`config.mk`:
```
export PLATFORM = asap7
export DESIGN_NAME = clock_gen_param_flat
export DESIGN_NICKNAME = d
export VERILOG_FILES = /design/src/rtl/clock_gen_param_if.sv /design/src/rtl/clock_gen_param.sv /design/src/flat_wrapper.sv
export SDC_FILE = /design/constraint.sdc
export NUM_CORES = 1
export LEC_CHECK = 0
export BUFFER_PORTS_ARGS = -buffer_cell BUFx4_ASAP7_75t_R
export CORE_ASPECT_RATIO = 0.7
export CORE_MARGIN = 2
export CORE_UTILIZATION = 58
export CORNER = BC
export DETAILED_ROUTE_END_ITERATION = 6
export PLACE_DENSITY = 0.83
export REMOVE_ABC_BUFFERS = 1
export SETUP_SLACK_MARGIN = 10.0
export SYNTH_ARGS = -nofsm -noshare
export SYNTH_HDL_FRONTEND = slang
export SYNTH_SLANG_ARGS = --single-unit
```
`constraint.sdc`:
```
# times in ps, capacitances in fF
create_clock -name sys_clock -period 310 [get_ports sys_clock]
set_input_delay 15.5 -clock sys_clock [delete_from_list [all_inputs] [get_ports sys_clock]]
set_output_delay 15.5 -clock sys_clock [all_outputs]
set_load 5 [all_outputs]
```
`src/rtl/clock_gen_param_if.sv`:
```
// Control and strobe bundle of the parametrised clock-enable generator.
// The master side is the generator; the slave side is its consumer.
interface clock_gen_param_if #(
    parameter int STAT_W = 16
);
    logic              turbo;
    logic              rf_enable;
    logic              pause_req;
    logic              stat_clear;
    logic              pixel_clken;
    logic              cpu_clken;
    logic              cpu_clken_noRF;
    logic              rf_cycle;
    logic              line_start;
    logic              pause_ack;
    logic              cpu_clock;
    logic [STAT_W-1:0] rf_stolen;

    modport master (
        input  turbo, rf_enable, pause_req, stat_clear,
        output pixel_clken, cpu_clken, cpu_clken_noRF,
        output rf_cycle, line_start, pause_ack,
        output cpu_clock, rf_stolen
    );

    modport slave (
        output turbo, rf_enable, pause_req, stat_clear,
        input  pixel_clken, cpu_clken, cpu_clken_noRF,
        input  rf_cycle, line_start, pause_ack,
        input  cpu_clock, rf_stolen
    );
endinterface

```
`src/rtl/clock_gen_param.sv`:
```
// Clock-enable generator: pixel/CPU enables, refresh slot stealing,
// turbo divisor, pause handshake and a saturating stolen-slot count.
module clock_gen_param #(
    parameter int CPU_DIVISOR   = 56,
    parameter int TURBO_DIVISOR = 4,
    parameter int PIXEL_DIVISOR = 8,
    parameter int LINE_TICKS    = 65,
    parameter int RF_FIRST      = 25,
    parameter int RF_STEP       = 10,
    parameter int RF_COUNT      = 4,
    parameter int STAT_W        = 16
) (
    input logic sys_clock,
    input logic reset,
    clock_gen_param_if.master bus
);
    localparam int CW = $clog2(CPU_DIVISOR);
    localparam int PW = $clog2(PIXEL_DIVISOR);
    localparam int LW = (LINE_TICKS > 1) ? $clog2(LINE_TICKS) : 1;

    localparam logic [CW-1:0] CPU_LAST = CW'(CPU_DIVISOR - 1);
    localparam logic [CW-1:0] TRB_LAST = CW'(TURBO_DIVISOR - 1);
    localparam logic [PW-1:0] PIX_LAST = PW'(PIXEL_DIVISOR - 1);
    localparam logic [PW-1:0] PIX_HALF = PW'(PIXEL_DIVISOR / 2);
    localparam logic [LW-1:0] LIN_LAST = LW'(LINE_TICKS - 1);

    localparam logic [0:0] RUN    = 1'b0;
    localparam logic [0:0] PAUSED = 1'b1;

    logic [PW-1:0]     pix_q, pix_d;
    logic [CW-1:0]     cpu_q, cpu_d;
    logic [LW-1:0]     line_q, line_d;
    logic              turbo_q, turbo_d;
    logic [0:0]        state_q, state_d;
    logic [STAT_W-1:0] stat_q, stat_d;

    logic slot;
    logic wrap;
    logic rf_hit;
    logic rf_now;

    assign slot = (cpu_q == '0);
    assign wrap = (cpu_q == (turbo_q ? TRB_LAST : CPU_LAST));

    assign pix_d   = (pix_q == PIX_LAST) ? '0 : pix_q + PW'(1);
    assign cpu_d   = wrap ? '0 : cpu_q + CW'(1);
    assign turbo_d = wrap ? bus.turbo : turbo_q;

    always_comb begin
        line_d = line_q;
        if (slot) begin
            line_d = (line_q == LIN_LAST) ? '0 : line_q + LW'(1);
        end
    end

    always_comb begin
        rf_hit = 1'b0;
        for (int k = 0; k < RF_COUNT; k++) begin
            if (int'(line_q) == RF_FIRST + k * RF_STEP) begin
                rf_hit = 1'b1;
            end
        end
    end

    assign rf_now = slot && bus.rf_enable && rf_hit;

    // The pause request is only looked at on slot ticks.
    always_comb begin
        state_d = state_q;
        if (slot) begin
            unique case (state_q)
                RUN:     if (bus.pause_req)  state_d = PAUSED;
                PAUSED:  if (!bus.pause_req) state_d = RUN;
                default: state_d = RUN;
            endcase
        end
    end

    always_comb begin
        stat_d = stat_q;
        if (bus.stat_clear) begin
            stat_d = '0;
        end else if (rf_now && stat_q != '1) begin
            stat_d = stat_q + STAT_W'(1);
        end
    end

    always_ff @(posedge sys_clock or posedge reset) begin
        if (reset) begin
            pix_q   <= '0;
            cpu_q   <= '0;
            line_q  <= '0;
            turbo_q <= 1'b0;
            state_q <= RUN;
            stat_q  <= '0;
        end else begin
            pix_q   <= pix_d;
            cpu_q   <= cpu_d;
            line_q  <= line_d;
            turbo_q <= turbo_d;
            state_q <= state_d;
            stat_q  <= stat_d;
        end
    end

    // Counters sit at zero in reset, so strobes are masked explicitly.
    assign bus.pixel_clken    = !reset && (pix_q == '0);
    assign bus.cpu_clock      = !reset && (pix_q < PIX_HALF);
    assign bus.cpu_clken_noRF = !reset && slot;
    assign bus.rf_cycle       = !reset && rf_now;
    assign bus.line_start     = !reset && slot && (line_q == '0);
    assign bus.pause_ack      = !reset && (state_q == PAUSED);
    assign bus.cpu_clken      = !reset && slot && !rf_now
                                && (state_d == RUN);
    assign bus.rf_stolen      = stat_q;
endmodule

```
`src/flat_wrapper.sv`:
```
// flat-port wrapper written by rule: the top's interface ports become plain ports
module clock_gen_param_flat 
#(
    parameter int CPU_DIVISOR   = 56,
    parameter int TURBO_DIVISOR = 4,
    parameter int PIXEL_DIVISOR = 8,
    parameter int LINE_TICKS    = 65,
    parameter int RF_FIRST      = 25,
    parameter int RF_STEP       = 10,
    parameter int RF_COUNT      = 4,
    parameter int STAT_W        = 16
)
  (sys_clock, reset, bus_turbo, bus_rf_enable, bus_pause_req, bus_stat_clear, bus_pixel_clken, bus_cpu_clken, bus_cpu_clken_noRF, bus_rf_cycle, bus_line_start, bus_pause_ack, bus_cpu_clock, bus_rf_stolen);
  clock_gen_param_if #(.STAT_W(STAT_W)) bus_i ();
  input logic sys_clock;
  input logic reset;
  input wire logic [$bits(bus_i.turbo)-1:0] bus_turbo;
  input wire logic [$bits(bus_i.rf_enable)-1:0] bus_rf_enable;
  input wire logic [$bits(bus_i.pause_req)-1:0] bus_pause_req;
  input wire logic [$bits(bus_i.stat_clear)-1:0] bus_stat_clear;
  output wire logic [$bits(bus_i.pixel_clken)-1:0] bus_pixel_clken;
  output wire logic [$bits(bus_i.cpu_clken)-1:0] bus_cpu_clken;
  output wire logic [$bits(bus_i.cpu_clken_noRF)-1:0] bus_cpu_clken_noRF;
  output wire logic [$bits(bus_i.rf_cycle)-1:0] bus_rf_cycle;
  output wire logic [$bits(bus_i.line_start)-1:0] bus_line_start;
  output wire logic [$bits(bus_i.pause_ack)-1:0] bus_pause_ack;
  output wire logic [$bits(bus_i.cpu_clock)-1:0] bus_cpu_clock;
  output wire logic [$bits(bus_i.rf_stolen)-1:0] bus_rf_stolen;
  assign bus_i.turbo = bus_turbo;
  assign bus_i.rf_enable = bus_rf_enable;
  assign bus_i.pause_req = bus_pause_req;
  assign bus_i.stat_clear = bus_stat_clear;
  assign bus_pixel_clken = bus_i.pixel_clken;
  assign bus_cpu_clken = bus_i.cpu_clken;
  assign bus_cpu_clken_noRF = bus_i.cpu_clken_noRF;
  assign bus_rf_cycle = bus_i.rf_cycle;
  assign bus_line_start = bus_i.line_start;
  assign bus_pause_ack = bus_i.pause_ack;
  assign bus_cpu_clock = bus_i.cpu_clock;
  assign bus_rf_stolen = bus_i.rf_stolen;
  clock_gen_param #(.CPU_DIVISOR(CPU_DIVISOR), .TURBO_DIVISOR(TURBO_DIVISOR), .PIXEL_DIVISOR(PIXEL_DIVISOR), .LINE_TICKS(LINE_TICKS), .RF_FIRST(RF_FIRST), .RF_STEP(RF_STEP), .RF_COUNT(RF_COUNT), .STAT_W(STAT_W)) u_core (.sys_clock(sys_clock), .reset(reset), .bus(bus_i));
endmodule
```
==> reports/results.tsv, run 1 <==
metric	value	unit
drt_iter0_markers	72	
setup_violations	0	
io_buffers	28	
drt_first_pass_iters	2	
period_minus_slack	275	ps
cpLargestDelayFamily	simple AND/OR/NAND/NOR gates	
seqCellArea	12.9	sq um
dp_hpwl	400	um
crit_required	334	ps
tightest_slew	90.0	ps
slew_violations	0	
core_area	44.3	sq um
die_area	121	sq um
max_stage_delay	54	ps
path_buf_inv	0	
drc	0	
fin_crit_sh	0.887	
ys_types	32	
drt-total-wl	504	um
synth_top_area_frac	0.461	
gr-usage-all-layers	0.0526	
ys_seq_area_frac	0.461	
hold_class	input port to asynchronous set/reset pin	
antenna_cells	0	
wl_per_cell	1.64	um
final_common_cell	INVx1	
drv_cap	0	
ant_nets	0	
skew	3.65	ps
tns	0	ps
grt-ovfl-total	0	
design_area	33.9	sq um
path_max_fanout	16	
cts_root_buf	BUFx2	
fin_ws	35.1	ps
synth_flop_cell	DFFASRHQNx1	
cts_buffer_depth	2	
grt_pass1_wl	837	um
p_leak	17.5	nW
multi_input_area	12.7	sq um
syn-instance-count	201	
cp_common_cell	OR4x1	
place_area	32.8	sq um
cts_made_buffers	5	
slew_headroom	0.719	
final_cell_mix	INVx1, DFFASRHQNx1, TIEHIx1	
cpMaxStageDelayCell	DFFASRHQNx1	
avgSynthCellArea	0.139	sq um
final_core_util	0.764	
worstSetupStartpointType	flop	
clkTransAtPathRegs	23	ps
syn2layout_area_growth	21.2	%
die_w	12.3	um
initial_core_util	0.631	
clock_latency	38	ps
dpl.cell_count	297	
via_count	1997	
rsz0062_at_grt	no	
hold_slack	1.01	ps
synth.top_cells.by_area	DFFASRHQNx1, INVx1, AND3x1, AO21x1, NAND2x1	
yosysTopAreaCell	DFFASRHQNx1	
synthesis.yosys.warnings	1	
peakVddDrop	3.24	mV
finalNonFillerCells	308	
endpoint_kind	flop	
worstSetupPathType	flop to flop	
first_global_vias	1798	
tritoncts	done	
rows	20	
drive_gt1_frac	0.317	
fillers	246	
ys_ff_latch	34	
fmax	3640	MHz
io_pins	29	
cts_max_level	2	
power_density	11300	nW/um^2
syn_area	28.0	sq um
post-place-ws	41.4	ps
cts.sinks	34	
crit_chain	OR5x2, OR4x1, OR4x1, OA211x2, NAND2x1, AND3x2	
hold_viol_final	0	
p_total	383	uW
cp_data_arrival_time	299	ps
via_per_inst	6.48	
status	complete, no violations	
gp_congestion	0.546	
die_h	9.81	um
grt_start_max_net_pins	23	
ys_async_sr_fraction	1.00	
final_nets	273	
==> final cells by class <==
| class | instances | share of cell area |
|---|---|---|
| Sequential cell | 34 | 0.380 |
| Inverter | 36 | 0.0469 |
| Clock buffer | 8 | 0.0250 |
| Timing Repair Buffer | 33 | 0.0960 |
| Tie cell | 34 | 0.0439 |
| Multi-Input combinational cell | 123 | 0.373 |
| Tap cell | 40 | 0.0344 |
==> where the power goes <==
part	internal (mW)	leakage [nW]	switching, mW
combinational	0.0453	13.2	0.0439
clock	0.0619	0.641	0.0532
sequential	0.147	3.66	0.0323
total	0.254	17.5	0.129
==> timing repair <==
| item | 4_1_cts | 5_1_grt |
|---|---|---|
| setup buffers | 0 | 0 |
| endpoints found under the hold margin | 2 | 0 |
| endpoints found under the setup margin | 0 | 0 |
| gates resized for setup | 0 | 0 |
| hold buffers | 3 | 0 |
==> per-layer routing <==
metal / vias to the layer above / global-route usage / routed length, um
M1: 763 / - / -
M2: 1067 / 0.125 / 192
M3: 141 / 0.0953 / 237
M4: 26 / 0.0212 / 59
M5: 0 / 0.0165 / 14
M6: 0 / 0 / 0
M7: - / 0 / 0
==> registers in the layout (all words and copies together) (netlist names) <==
| signal | count |
|---|---|
| u_core.turbo_q | 1 |
| u_core.pix_q | 3 |
| u_core.state_q | 1 |
| u_core.bus.rf_stolen | 16 |
| u_core.line_q | 7 |
| u_core.cpu_q | 6 |
==> final timing paths <==
| path | slack (ps) | to | from | cells past startpoint |
|---|---|---|---|---|
| worst max-delay path | 35 | u_core.bus.rf_stolen[5] | u_core.bus.rf_stolen[0] | 6 |
| worst min-delay path | 1 | u_core.line_q[6] | reset | 2 |
| worst max register to register | 35 | u_core.bus.rf_stolen[5] | u_core.bus.rf_stolen[0] | 6 |
| worst min register to register | 40 | u_core.pix_q[0] | u_core.pix_q[0] | 0 |
| max in group asynchronous | 244 | u_core.bus.rf_stolen[12] | reset | 3 |
| min in group sys_clock | 9 | u_core.turbo_q | bus_turbo | 4 |
==> cell families (layout without fill, tap and decap cells) <==
logic type / Yosys count / count (layout) / share of synthesized area
compound gates: 42 / 42 / 0.158
buf+inv: 43 / 77 / 0.0850
flops: 34 / 34 / 0.461
other cells: 1 / 34 / 0.00156
xor+xnor: 7 / 7 / 0.0401
simple gates: 74 / 74 / 0.254
==> cells in the mapped netlist (2+ instances only) <==
library cell / count
OA21x2: 7
NOR2x1: 9
INVx1: 35
AND4x1: 2
DFFASRHQNx1: 34
AND3x1: 16
NAND2x1: 12
OA211x2: 7
AO21x1: 16
AND3x2: 9
XNOR2x2: 5
AND2x2: 8
OR2x2: 2
XOR2x2: 2
OAI21x1: 5
BUFx2: 4
OR3x1: 4
AOI21x1: 5
OR4x1: 6
==> worst reg2reg max path, stage delays in order, from the launching register on <==
cell         delay [ps]
DFFASRHQNx1          54
OR5x2                45
OR4x1                40
OR4x1                31
OA211x2              48
NAND2x1              22
AND3x2               22
Power figures use the tool's default switching activity.
==> run 2, diff against run 1 <==
--- a/config.mk
+++ b/config.mk
@@ -8,10 +8,11 @@
 export BUFFER_PORTS_ARGS = -buffer_cell BUFx4_ASAP7_75t_R
 export CORE_ASPECT_RATIO = 0.7
 export CORE_MARGIN = 2
-export CORE_UTILIZATION = 58
+export CORE_UTILIZATION = 59
 export CORNER = BC
+export CTS_BUF_LIST = BUFx4_ASAP7_75t_R BUFx8_ASAP7_75t_R
 export DETAILED_ROUTE_END_ITERATION = 6
-export PLACE_DENSITY = 0.83
+export PLACE_DENSITY = 0.84
 export REMOVE_ABC_BUFFERS = 1
 export SETUP_SLACK_MARGIN = 10.0
 export SYNTH_ARGS = -nofsm -noshare
==> reports/results.tsv, run 2 (synthesis results as in run 1) <==
metric	value	unit	change
p_leak	17.8	nW	+1.5%
slew_violations	0		unchanged
die_w	12.2	um	-0.58%
endpoint_kind	flop		
syn2layout_area_growth	22.2	%	
finalNonFillerCells	309		+0.32%
ctsHoldBuffers	3		unchanged
ff2ff_path_depth	6		unchanged
crit_chain	OR5x2, OR4x1, OR4x1, OA211x2, NAND3x2, AND3x2		
grt_pass1_wl	826	um	-1.3%
slew_headroom	0.754		+0.0351
cts_root_buf	BUFx4		
place_area	32.9	sq um	+0.27%
r2r_start	u_core.bus.rf_stolen[0]		
fillers	244		-0.81%
rsz0062_at_grt	no		
io_buffers	28		unchanged
swShare	0.321		-0.0164
path_max_fanout	16		unchanged
cp_data_arrival_time	300	ps	about the same
via_count	2031		+1.7%
via_per_inst	6.57		+1.4%
die_area	119	sq um	-1.1%
final_nets	274		+0.37%
cts.repair.resized	0		unchanged
tns	0	ps	unchanged
path_buf_inv	0		unchanged
drt-total-wl	502	um	-0.40%
internal_power	275	uW	+8.2%
fin_crit_sh	0.879		-0.00818
tritoncts	done		
ant_nets	0		unchanged
dp_hpwl	398	um	-0.62%
design_area	34.2	sq um	+0.82%
drc	0		unchanged
rows	20		unchanged
status	complete, no violations		
clock_power_share	0.336		+0.036
cpMaxStageDelayCell	DFFASRHQNx1		
drt_iter0_markers	97		+35%
globalRoutem2Util	0.119		-0.00673
seqCellArea	12.9	sq um	unchanged
power_density	11800	nW/um^2	+4.7%
cts.sinks	34		unchanged
m4_usage	0.0217		+0.000476
clkTransAtPathRegs	15	ps	-8 ps
dpl.cell_count	298		+0.34%
p_comb_frac	0.222		-0.011
r2r_slack	38	ps	+3 ps
grt_start_max_net_pins	19		-17%
busiest_layer	M2		
antenna_cells	0		unchanged
drt_first_pass_iters	3		+1
crit_required	337	ps	+4 ps
grt-ovfl-total	0		unchanged
clock_latency	41	ps	+3 ps
period_minus_slack	272	ps	-2.54 ps
cpLargestDelayFamily	simple AND/OR/NAND/NOR gates		
wl_per_cell	1.62	um	-0.72%
worstSetupPathType	flop to flop		
gr-usage-all-layers	0.0520		-0.000611
core_area	44.0	sq um	-0.66%
initial_core_util	0.635		+0.00417
final_cell_mix	INVx1, DFFASRHQNx1, TIEHIx1		
cp_common_cell	OR4x1		
cts_max_level	2		unchanged
io_pins	29		unchanged
drive_gt1_frac	0.320		+0.00254
hold_viol_final	0		unchanged
drv_cap	0		unchanged
tightest_slew	78.8	ps	-11.2 ps
hold_class	input port to asynchronous set/reset pin		
gp_congestion	0.549		+0.48%
largest_reg_flops	16		unchanged
worstSetupStartpointType	flop		
use_m3	0.0992		+0.00391
r2r_end	u_core.bus.rf_stolen[12]		
die_h	9.76	um	-0.50%
multi_input_area	12.7	sq um	unchanged
p_sw	130	uW	+0.47%
cts_made_buffers	5		unchanged
p_seq_frac	0.442		-0.025
final_common_cell	INVx1		
peakVddDrop	3.16	mV	-2.5%
fmax	3670	MHz	+0.93%
skew	2.13	ps	-1.52 ps
setup_violations	0		unchanged
cts_setup_buffers	0		unchanged
max_stage_delay	52	ps	-2 ps
first_global_vias	1786		-0.67%
cts_buffer_depth	2		unchanged
-- run 2: changes by cell type in the layout (fill, tap and decap cells not counted) --
cell,previous run,this run
BUFx4,28,33
BUFx12,1,0
BUFx2,9,3
BUFx8,1,3
BUFx3,2,3
-- run 2: worst max-delay path by stage --
stage / start / end / slack, ps / depth (start not counted)
CTS: u_core.bus.rf_stolen[0] / u_core.bus.rf_stolen[12] / 39 / 6
floorplan: u_core.bus.rf_stolen[0] / u_core.bus.rf_stolen[12] / 52 / 6
finish: u_core.bus.rf_stolen[0] / u_core.bus.rf_stolen[12] / 38 / 6
global placement: u_core.bus.rf_stolen[0] / u_core.bus.rf_stolen[12] / 45 / 6
detailed placement: u_core.bus.rf_stolen[0] / u_core.bus.rf_stolen[12] / 42 / 6
global route: u_core.bus.rf_stolen[0] / u_core.bus.rf_stolen[12] / 32 / 6
-- run 2: per-layer routing --
metal  vias up  wire length, um
M2        1106              178
M6           0                0
M5           0               12
M4          25               58
M7           -                0
M1         765                -
M3         135              252
-- run 2: cell type report --
class                      instances  area share
sequential                        34       0.377
inverter                          36      0.0465
clock buffer                       8      0.0303
tie                               34      0.0435
timing repair buffer              34      0.0977
multi-input combinational        123       0.370
tap                               40      0.0341
-- run 2: power groups by stage --
stage               Clock, mW  Combinational [mW]  Sequential, mW
CTS                     0.136              0.0896           0.179
detailed placement          0              0.0885           0.182
finish                  0.136              0.0899           0.179
global route            0.141              0.0937           0.181
global placement            0              0.0872           0.181
floorplan                   0              0.0676           0.183
-- run 2: worst reg2reg max path, stage by stage (launching register included) --
cell,delay (ps)
DFFASRHQNx1,52
OR5x2,45
OR4x1,39
OR4x1,30
OA211x2,48
NAND3x2,22
AND3x2,21
-- run 2: through the flow --
step | power (mW) | worst slack (ps) | util | hold slack, ps
2_1_floorplan | 0.251 | 51.9 | - | 9.53
5_1_grt | 0.416 | 32.3 | 0.776 | 2.09
6_report | 0.405 | 37.6 | 0.776 | 1.61
3_3_place_gp | 0.269 | 45.1 | 0.747 | 27.2
3_5_place_dp | 0.270 | 41.6 | 0.747 | 27.7
4_1_cts | 0.405 | 39.0 | 0.776 | 1.75
==> run 3, diff against run 2 <==
--- a/config.mk
+++ b/config.mk
@@ -12,9 +12,11 @@
 export CORNER = BC
 export CTS_BUF_LIST = BUFx4_ASAP7_75t_R BUFx8_ASAP7_75t_R
 export DETAILED_ROUTE_END_ITERATION = 6
+export GPL_TIMING_DRIVEN = 0
 export PLACE_DENSITY = 0.84
 export REMOVE_ABC_BUFFERS = 1
 export SETUP_SLACK_MARGIN = 10.0
+export SLEW_MARGIN = 20
 export SYNTH_ARGS = -nofsm -noshare
 export SYNTH_HDL_FRONTEND = slang
 export SYNTH_SLANG_ARGS = --single-unit
==> reports/results.tsv, run 3 (synthesis results as in run 1) <==
metric	value	unit	change
drt_iter0_markers	72		-26%
cts_root_buf	BUFx4		
fillers	275		+13%
tritoncts	done		
via_per_inst	6.33		-3.7%
p_sw	124	uW	-4.5%
antenna_cells	0		unchanged
cpMaxStageDelayCell	DFFASRHQNx1		
r2r_end	u_core.bus.rf_stolen[12]		
min_path_cells	3		
ant_nets	0		unchanged
slew_headroom	0.325		-0.429
initial_core_util	0.635		unchanged
drt_first_pass_iters	3		unchanged
grt-ovfl-total	0		unchanged
peakVddDrop	3.39	mV	+7.2%
die_h	9.76	um	unchanged
slew_violations	0		unchanged
period_minus_slack	275	ps	+2.94 ps
r2r_start	u_core.bus.rf_stolen[0]		
drt-total-wl	487	um	-3.0%
drv_cap	0		unchanged
clock_power_share	0.282		-0.054
cts_made_buffers	5		unchanged
cp_common_cell	OR4x1		
die_w	12.2	um	unchanged
worstSetupStartpointType	flop		
power_density	10900	nW/um^2	-7.7%
die_area	119	sq um	unchanged
hold_viol_final	0		unchanged
clkTransAtPathRegs	14	ps	about the same
ff2ff_path_depth	6		unchanged
hold_class	input port to flop		
dp_hpwl	377	um	-5.1%
crit_chain	OR5x2, OR4x1, OR4x1, OA211x2, NAND3x2, AND3x2		
fin_crit_sh	0.888		+0.00948
grt_pass1_wl	776	um	-6.1%
tightest_slew	216	ps	+137 ps
via_count	1924		-5.3%
final_cell_mix	INVx1, DFFASRHQNx1, TIEHIx1		
cts.sinks	34		unchanged
max_stage_delay	53	ps	about the same
largest_reg_flops	16		unchanged
tns	0	ps	unchanged
clock_latency	40	ps	about the same
gp_congestion	0.545		-0.73%
cts_max_level	2		unchanged
internal_power	243	uW	-12%
io_pins	29		unchanged
swShare	0.338		+0.0171
syn2layout_area_growth	20.0	%	
place_area	32.6	sq um	-0.80%
worstSetupPathType	flop to flop		
cts_buffer_depth	2		unchanged
gr-usage-all-layers	0.0493		-0.00271
grt_start_max_net_pins	37		+18
rows	20		unchanged
wl_per_cell	1.60	um	-1.4%
skew	2.05	ps	-0.0841 ps
p_leak	17.2	nW	-2.8%
p_seq_frac	0.504		+0.062
p_comb_frac	0.214		-0.008
io_buffers	28		unchanged
drc	0		unchanged
cts_setup_buffers	0		unchanged
path_max_fanout	16		unchanged
first_global_vias	1706		-4.5%
core_area	44.0	sq um	unchanged
final_nets	271		-1.1%
cp_data_arrival_time	302	ps	+3 ps
hp-start	bus_pause_req		
crit_required	337	ps	about the same
final_common_cell	INVx1		
drive_gt1_frac	0.307		-0.0129
status	complete, no violations		
r2r_slack	35	ps	-3 ps
min_to	u_core.state_q		
design_area	33.5	sq um	-1.8%
fmax	3630	MHz	-1.1%
rsz0062_at_grt	no		
setup_violations	0		unchanged
endpoint_kind	flop		
[run 3: power groups by stage]
stage | Sequential [mW] | Combinational (mW) | Clock (mW)
global placement | 0.187 | 0.0767 | 0
global route | 0.187 | 0.0822 | 0.110
finish | 0.185 | 0.0785 | 0.104
detailed placement | 0.188 | 0.0773 | 0
CTS | 0.185 | 0.0782 | 0.104
floorplan | 0.183 | 0.0676 | 0
[run 3: worst max path at each step]
stage | end | depth (start not counted) | from
2_1_floorplan | u_core.bus.rf_stolen[12] | 6 | u_core.bus.rf_stolen[0]
3_3_place_gp | u_core.bus.rf_stolen[12] | 6 | u_core.bus.rf_stolen[0]
3_5_place_dp | u_core.bus.rf_stolen[12] | 6 | u_core.bus.rf_stolen[0]
4_1_cts | u_core.bus.rf_stolen[12] | 6 | u_core.bus.rf_stolen[0]
5_1_grt | u_core.bus.rf_stolen[12] | 6 | u_core.bus.rf_stolen[0]
6_report | u_core.bus.rf_stolen[12] | 6 | u_core.bus.rf_stolen[0]
[run 3: per-layer routing]
| metal | vias to the layer above | track usage | routed length, um |
|---|---|---|---|
| M7 | - | 0 | 0 |
| M5 | 0 | 0.0139 | 14 |
| M4 | 28 | 0.0227 | 41 |
| M6 | 0 | 0 | 0 |
| M1 | 757 | - | - |
| M2 | 1031 | 0.115 | 197 |
| M3 | 108 | 0.0906 | 233 |
[run 3: final cells by class]
| type | instances | area [sq um] | area share |
|---|---|---|---|
| repair buffers | 31 | 3.08 | 0.0917 |
| clock buffers | 6 | 0.685 | 0.0204 |
| inverters | 36 | 1.59 | 0.0474 |
| flip-flops and latches | 34 | 12.9 | 0.384 |
| tie cells | 34 | 1.49 | 0.0443 |
| multi-input cells | 123 | 12.7 | 0.377 |
| well taps | 40 | 1.17 | 0.0348 |
[run 3: critical path, delay by kind of cell (launching register included)]
family | cells | cell delay (ps)
flip-flops | 1 | 53
AND/OR/NAND/NOR | 5 | 157
AO/OA/AOI/OAI | 1 | 49
[run 3: timing repair]
item / CTS / global route
hold buffers: 3 / 0
setup endpoints to repair: 0 / 0
gates resized for setup: 0 / 0
hold endpoints to repair: 2 / 0
[run 3: per-stage QoR]
stage	setup WS [ps]	util	std cells	total power, mW	hold slack (ps)
after global routing	28.8	0.762	304	0.379	5.43
after floorplan	51.9	-	227	0.251	9.53
final	34.7	0.762	304	0.367	6.87
after detailed placement	38.0	0.741	295	0.265	27.6
after global placement	39.8	0.741	295	0.264	26.9
after CTS	35.8	0.762	304	0.367	6.27
